<file path="src/rtl/hazard_ctrl.sv">
// hazard_ctrl: stall/flush/forwarding control, memory-wait FSM, watchdog and event counters for a 5-stage RV32I core
// Ports:
//   clk_i, rst_i                  clock, synchronous active-high reset
//   rd_addr1/2_d_i                rs1/rs2 of the instruction in D
//   rd_addr1/2_e_o                rs1/rs2 of the instruction in E (inputs)
//   wr_addr_e/m/w_i               rd of the instructions in E, M, W
//   result_src_e_i                E holds a load
//   reg_wr_en_m_i/w_i             M/W write the register file
//   pc_src_e_i                    taken branch/jump resolved in E
//   mem_busy_i                    data memory not ready
//   cnt_clr_i                     synchronous clear of both counters
//   stall_f/d/e_o, flush_d/e_o    pipeline register controls
//   forward_a/b_e_o               ALU operand selects: 00 reg file, 01 W, 10 M
//   state_o                       00 RUN, 01 MEM_WAIT, 10 LOAD_STALL
//   stall_cnt_o, flush_cnt_o      saturating event counters (registered)
//   mem_timeout_o                 sticky watchdog error
module hazard_ctrl #(
  parameter int CNT_WIDTH   = 32,
  parameter int MEM_TIMEOUT = 64
) (
  input  logic                 clk_i,
  input  logic                 rst_i,
  input  logic [4:0]           rd_addr1_d_i,
  input  logic [4:0]           rd_addr2_d_i,
  input  logic [4:0]           rd_addr1_e_o,
  input  logic [4:0]           rd_addr2_e_o,
  input  logic [4:0]           wr_addr_e_i,
  input  logic [4:0]           wr_addr_m_i,
  input  logic [4:0]           wr_addr_w_i,
  input  logic                 result_src_e_i,
  input  logic                 reg_wr_en_m_i,
  input  logic                 reg_wr_en_w_i,
  input  logic                 pc_src_e_i,
  input  logic                 mem_busy_i,
  input  logic                 cnt_clr_i,
  output logic                 stall_f_o,
  output logic                 stall_d_o,
  output logic                 stall_e_o,
  output logic                 flush_d_o,
  output logic                 flush_e_o,
  output logic [1:0]           forward_a_e_o,
  output logic [1:0]           forward_b_e_o,
  output logic [1:0]           state_o,
  output logic [CNT_WIDTH-1:0] stall_cnt_o,
  output logic [CNT_WIDTH-1:0] flush_cnt_o,
  output logic                 mem_timeout_o
);
  typedef enum logic [1:0] {
    ST_RUN        = 2'b00,
    ST_MEM_WAIT   = 2'b01,
    ST_LOAD_STALL = 2'b10
  } state_t;
  localparam int BW = $clog2(MEM_TIMEOUT);
  localparam logic [BW-1:0] RUN_MAX = BW'(MEM_TIMEOUT - 1);
  state_t                 r_state;
  state_t                 w_state_nxt;
  logic [CNT_WIDTH-1:0]   r_stall_cnt;
  logic [CNT_WIDTH-1:0]   r_flush_cnt;
  logic [BW-1:0]          r_busy_run;
  logic                   r_mem_timeout;
  logic                   w_lu;
  logic                   w_fwd_m_a;
  logic                   w_fwd_w_a;
  logic                   w_fwd_m_b;
  logic                   w_fwd_w_b;
  assign w_fwd_m_a = reg_wr_en_m_i && wr_addr_m_i != 5'd0 && wr_addr_m_i == rd_addr1_e_o;
  assign w_fwd_w_a = reg_wr_en_w_i && wr_addr_w_i != 5'd0 && wr_addr_w_i == rd_addr1_e_o;
  assign w_fwd_m_b = reg_wr_en_m_i && wr_addr_m_i != 5'd0 && wr_addr_m_i == rd_addr2_e_o;
  assign w_fwd_w_b = reg_wr_en_w_i && wr_addr_w_i != 5'd0 && wr_addr_w_i == rd_addr2_e_o;
  assign forward_a_e_o = w_fwd_m_a ? 2'b10 : w_fwd_w_a ? 2'b01 : 2'b00;
  assign forward_b_e_o = w_fwd_m_b ? 2'b10 : w_fwd_w_b ? 2'b01 : 2'b00;
  assign w_lu = result_src_e_i && wr_addr_e_i != 5'd0 &&
                (wr_addr_e_i == rd_addr1_d_i || wr_addr_e_i == rd_addr2_d_i);
  // A busy memory holds everything, deferring any taken branch; a taken branch squashes a load-use stall.
  always_comb begin
    stall_f_o   = mem_busy_i || (!pc_src_e_i && w_lu);
    stall_d_o   = mem_busy_i || (!pc_src_e_i && w_lu);
    stall_e_o   = mem_busy_i;
    flush_d_o   = !mem_busy_i && pc_src_e_i;
    flush_e_o   = !mem_busy_i && (pc_src_e_i || w_lu);
    w_state_nxt = mem_busy_i ? ST_MEM_WAIT : (w_lu && !pc_src_e_i) ? ST_LOAD_STALL : ST_RUN;
  end
  always_ff @(posedge clk_i) begin
    if (rst_i) r_state <= ST_RUN;
    else r_state <= w_state_nxt;
  end
  always_ff @(posedge clk_i) begin
    if (rst_i) begin
      r_stall_cnt   <= '0;
      r_flush_cnt   <= '0;
      r_busy_run    <= '0;
      r_mem_timeout <= 1'b0;
    end else begin
      r_stall_cnt   <= cnt_clr_i ? '0 : r_stall_cnt + CNT_WIDTH'(stall_f_o && !(&r_stall_cnt));
      r_flush_cnt   <= cnt_clr_i ? '0 : r_flush_cnt + CNT_WIDTH'(flush_e_o && !(&r_flush_cnt));
      r_busy_run    <= !mem_busy_i ? '0 : (r_busy_run == RUN_MAX) ? r_busy_run : r_busy_run + BW'(1);
      r_mem_timeout <= r_mem_timeout || (mem_busy_i && r_busy_run == RUN_MAX);
    end
  end
  // After the inserted bubble E cannot hold a load matching D, so LOAD_STALL must never repeat.
  a_no_double_load_stall: assert property (@(posedge clk_i) disable iff (rst_i)
    !(r_state == ST_LOAD_STALL && w_state_nxt == ST_LOAD_STALL));
  assign state_o       = r_state;
  assign stall_cnt_o   = r_stall_cnt;
  assign flush_cnt_o   = r_flush_cnt;
  assign mem_timeout_o = r_mem_timeout;
endmodule
</file>
<file path="config.mk">
export PLATFORM = asap7
export DESIGN_NAME = hazard_ctrl
export DESIGN_NICKNAME = d
export VERILOG_FILES = /design/src/rtl/hazard_ctrl.sv
export SDC_FILE = /design/constraint.sdc
export NUM_CORES = 1
export LEC_CHECK = 0
export BUFFER_PORTS_ARGS = -buffer_cell BUFx2_ASAP7_75t_R
export CORE_MARGIN = 1.5
export CORE_UTILIZATION = 29
export CORNER = TC
export DETAILED_ROUTE_END_ITERATION = 6
export GPL_TIMING_DRIVEN = 0
export HOLD_SLACK_MARGIN = 3.0
export MAX_ROUTING_LAYER = M5
export PLACE_DENSITY = 0.61
export SETUP_SLACK_MARGIN = 20.0
export SKIP_LAST_GASP = 1
export SLEW_MARGIN = 20
export SYNTH_ARGS = -nofsm -noshare
export SYNTH_HDL_FRONTEND = slang
export SYNTH_SLANG_ARGS = --single-unit
export TNS_END_PERCENT = 1
</file>
<file path="constraint.sdc">
# times in ps, capacitances in fF
create_clock -name clk_i -period 380 [get_ports clk_i]
set_clock_uncertainty 15 [all_clocks]
set_input_delay 38 -clock clk_i [delete_from_list [all_inputs] [get_ports clk_i]]
set_output_delay 38 -clock clk_i [all_outputs]
set_load 0.5 [all_outputs]
</file>
==> results.py <==
metrics = {
    "global_route": {
        "grt_use_total_pct": 7.54,
        "grt_max_degree": 12,
        "grt_pass1_wl_um": 2270,
        "overflow": 0,
        "first_global_vias": 4538,
    },
    "synth": {
        "synth_top_flop_cell": "DFFHQNx1",
        "syn-cell-area_um2": 60.1,
        "ys_top_cells_by_area": "DFFHQNx1 (35%), XNOR2x2 (9.6%), INVx1 (5.7%)",
        "synthArstFlopShare_pct": 0,
        "yosysUniqueCellTypes": 32,
        "yosysMostFrequentCell": "INVx1",
        "ys_warn_count": 1,
        "syn_avg_cell_area_um2": 0.127,
        "syn-num-nets": 518,
        "ys_seq_area_share_pct": 35.4,
        "postSynthCellCount": 475,
        "ys_ff_latch": 73,
        "synth_area_leader_cell": "DFFHQNx1",
        "synthTopCellsByCount": "INVx1 (79), DFFHQNx1 (73), XNOR2x2 (36), AND3x1 (31), AO21x1 (29)",
        "synth_top_cell_area_share_pct": 35.4,
    },
    "worst_setup_path": {
        "r2r_start": "stall_cnt_o[14]$_SDFF_PP0_",
        "endpoint": "stall_cnt_o[29]$_SDFF_PP0_",
        "crit_fanout": 10,
        "startpoint_type": "flip-flop",
        "reg2reg_to": "stall_cnt_o[29]$_SDFF_PP0_",
        "r2r_setup_slack_ps": 22,
        "cp.required_ps": 417,
        "arrival_ps": 395,
        "crit_start": "stall_cnt_o[14]$_SDFF_PP0_",
        "reg2reg_depth": 8,
        "critPathKind": "flip-flop to flip-flop",
        "end_kind": "flip-flop",
    },
    "sta": {
        "drv_slew": 0,
        "rsz0062_at_grt": "true",
        "layout_min_cycle_time_ps": 358,
        "max_freq_ghz": 2.79,
        "max_slew_margin_pct": 74.4,
        "finalSetupViolations": 0,
        "period_share_pct": 94.3,
        "tns_ps": 0,
        "worstMarginPinSlew_ps": 81.8,
        "hold_viol_final": 0,
        "hold-worst-slack_ps": 13.8,
    },
    "cells_and_area": {
        "area_growth_pct": 24.5,
        "antenna_cells": 0,
        "finalNetCount": 663,
        "nFillCells": 976,
        "fin_cells": 728,
        "drive_gt1_share_pct": 42.8,
    },
    "detailed_routing": {
        "drt-m2-wl_um": 599,
        "drc_errors": 0,
        "drt_iter0_drc": 81,
        "num_vias": 4821,
        "route.m3.wl_um": 667,
        "firstDrtPassIters": 4,
        "dr.max_layer_used": "M5",
        "avgViaCountPerCell": 6.62,
        "drtAntennaViolNets": 0,
        "wl_per_cell_um": 2.03,
        "wl_um": 1480,
        "wl_m4_um": 154,
    },
    "clocking": {
        "clock_latency_ps": 64,
        "cts_tree": "built",
        "cts-buffers-inserted": 9,
        "clk_pin_slew_ps": 24,
        "clock-sinks": 73,
        "root_buffer": "BUFx4",
        "clk_path_buf_depth": 2,
        "htreeDepth": 3,
    },
    "floorplanning": {
        "pin_count": 119,
        "die_y_um": 17.4,
        "start_util_pct": 29.8,
        "rows": 52,
        "die_w_um": 17.4,
        "core-area_um2": 202,
        "fp.dieArea_um2": 303,
    },
    "job": {
        "maxCapViolCount": 0,
    },
    "placed_design": {
        "dp_cells": 697,
        "portBuffers": 118,
        "hpwl_um": 1200,
        "finalWeightedCongestion": 0.604,
    },
    "status": {
        "status": "finished clean",
    },
    "power_and_ir_drop": {
        "p_per_area_mw_per_mm2": 5800,
        "vdd_ir_drop_max_uv": 1420,
        "p_leak_nw": 70.6,
    },
    "hold_path": {
        "hp-class": "input pin to flip-flop",
    },
}
-- worst min path at each step --
stage,startpoint,endpoint,slack (ps),cells after the start
after global routing,cnt_clr_i,flush_cnt_o[21]$_SDFF_PP0_,12,5
after global placement,flush_cnt_o[28]$_SDFF_PP0_,flush_cnt_o[28]$_SDFF_PP0_,42,1
after floorplan,mem_busy_i,state_o[1]$_SDFF_PP0_,33,2
final,rst_i,mem_timeout_o$_SDFF_PP0_,14,4
after detailed placement,flush_cnt_o[28]$_SDFF_PP0_,flush_cnt_o[28]$_SDFF_PP0_,42,1
after CTS,mem_busy_i,state_o[0]$_SDFF_PP0_,12,3
-- critical path, cell delays in order (launching register included) --
cell      delay [ps]
DFFHQNx1          65
OR4x1             58
OR4x1             56
OA31x2            39
AND3x1            23
BUFx6f            22
BUFx12f           21
NAND2x1           14
OA211x2           29
-- layout by cell type (no fill, tap or decap), types with 10 or more instances in the layout --
master	instances
AND2x2	14
AND3x1	31
AO21x1	29
AOI21x1	10
BUFx2	139
BUFx3	16
DFFHQNx1	72
INVx1	79
NAND2x1	10
NOR2x1	17
OA211x2	18
OAI21x1	15
OR2x2	10
OR3x1	25
OR4x1	27
OR5x1	15
XNOR2x2	36
-- cells by family after synthesis --
kind of cell              after synthesis  share of synthesized area [%]
AOI/OAI and AO/OA                      93                           17.9
xor gates and xnor gates               38                           10.2
buffers and inverters                 103                           9.41
and+or+nand+nor                       168                           27.1
DFF                                    73                           35.4
-- area by class of cell --
class                   instances  area, um^2  share of cell area [%]
inverters                      79        3.46                    4.62
clock buffers                  14        1.63                    2.18
multi-input cells             299        33.2                    44.3
plain buffers                  24        2.22                    2.96
repair buffers                134        9.94                    13.3
clock inverters                 1      0.0729                  0.0974
flip-flops and latches         73        21.3                    28.5
well taps                     104        3.03                    4.05
-- flip-flops by register name, summed over array words and instances (netlist names) --
name,count
mem_timeout_o,1
state_o,2
r_busy_run,6
flush_cnt_o,32
stall_cnt_o,32
-- report_power, final --
group	internal, mW	switching (mW)
registers	0.227	0.000927
clock network	0.0776	0.0790
logic	0.0277	0.0218
total	0.332	0.102
-- stage by stage --
step / worst slack (ps) / util, % / power, mW / area (um^2)
3_3_place_gp: 2.56 / 35.6 / 0.286 / 71.7
5_1_grt: 14.0 / 37.1 / 0.445 / 74.8
2_1_floorplan: 25.5 / - / 0.269 / 60.1
6_report: 21.5 / 37.1 / 0.434 / 74.8
3_5_place_dp: 2.59 / 35.6 / 0.286 / 71.7
4_1_cts: 13.0 / 36.7 / 0.436 / 73.9
-- timing repair --
item	4_1_cts	5_1_grt
setup endpoints to repair	31	34
setup buffers	2	10
pin swaps	0	6
hold buffers	4	0
cloned	0	0
gates resized for setup	2	0
endpoints found under the hold margin	4	0
-- routing by layer --
metal	up-vias	global-route usage [%]
M4	54	2.64
M3	277	10.7
M1	1929	-
M7	-	-
M2	2561	12.9
M6	0	-
M5	0	2.23
Power figures use the tool's default switching activity.
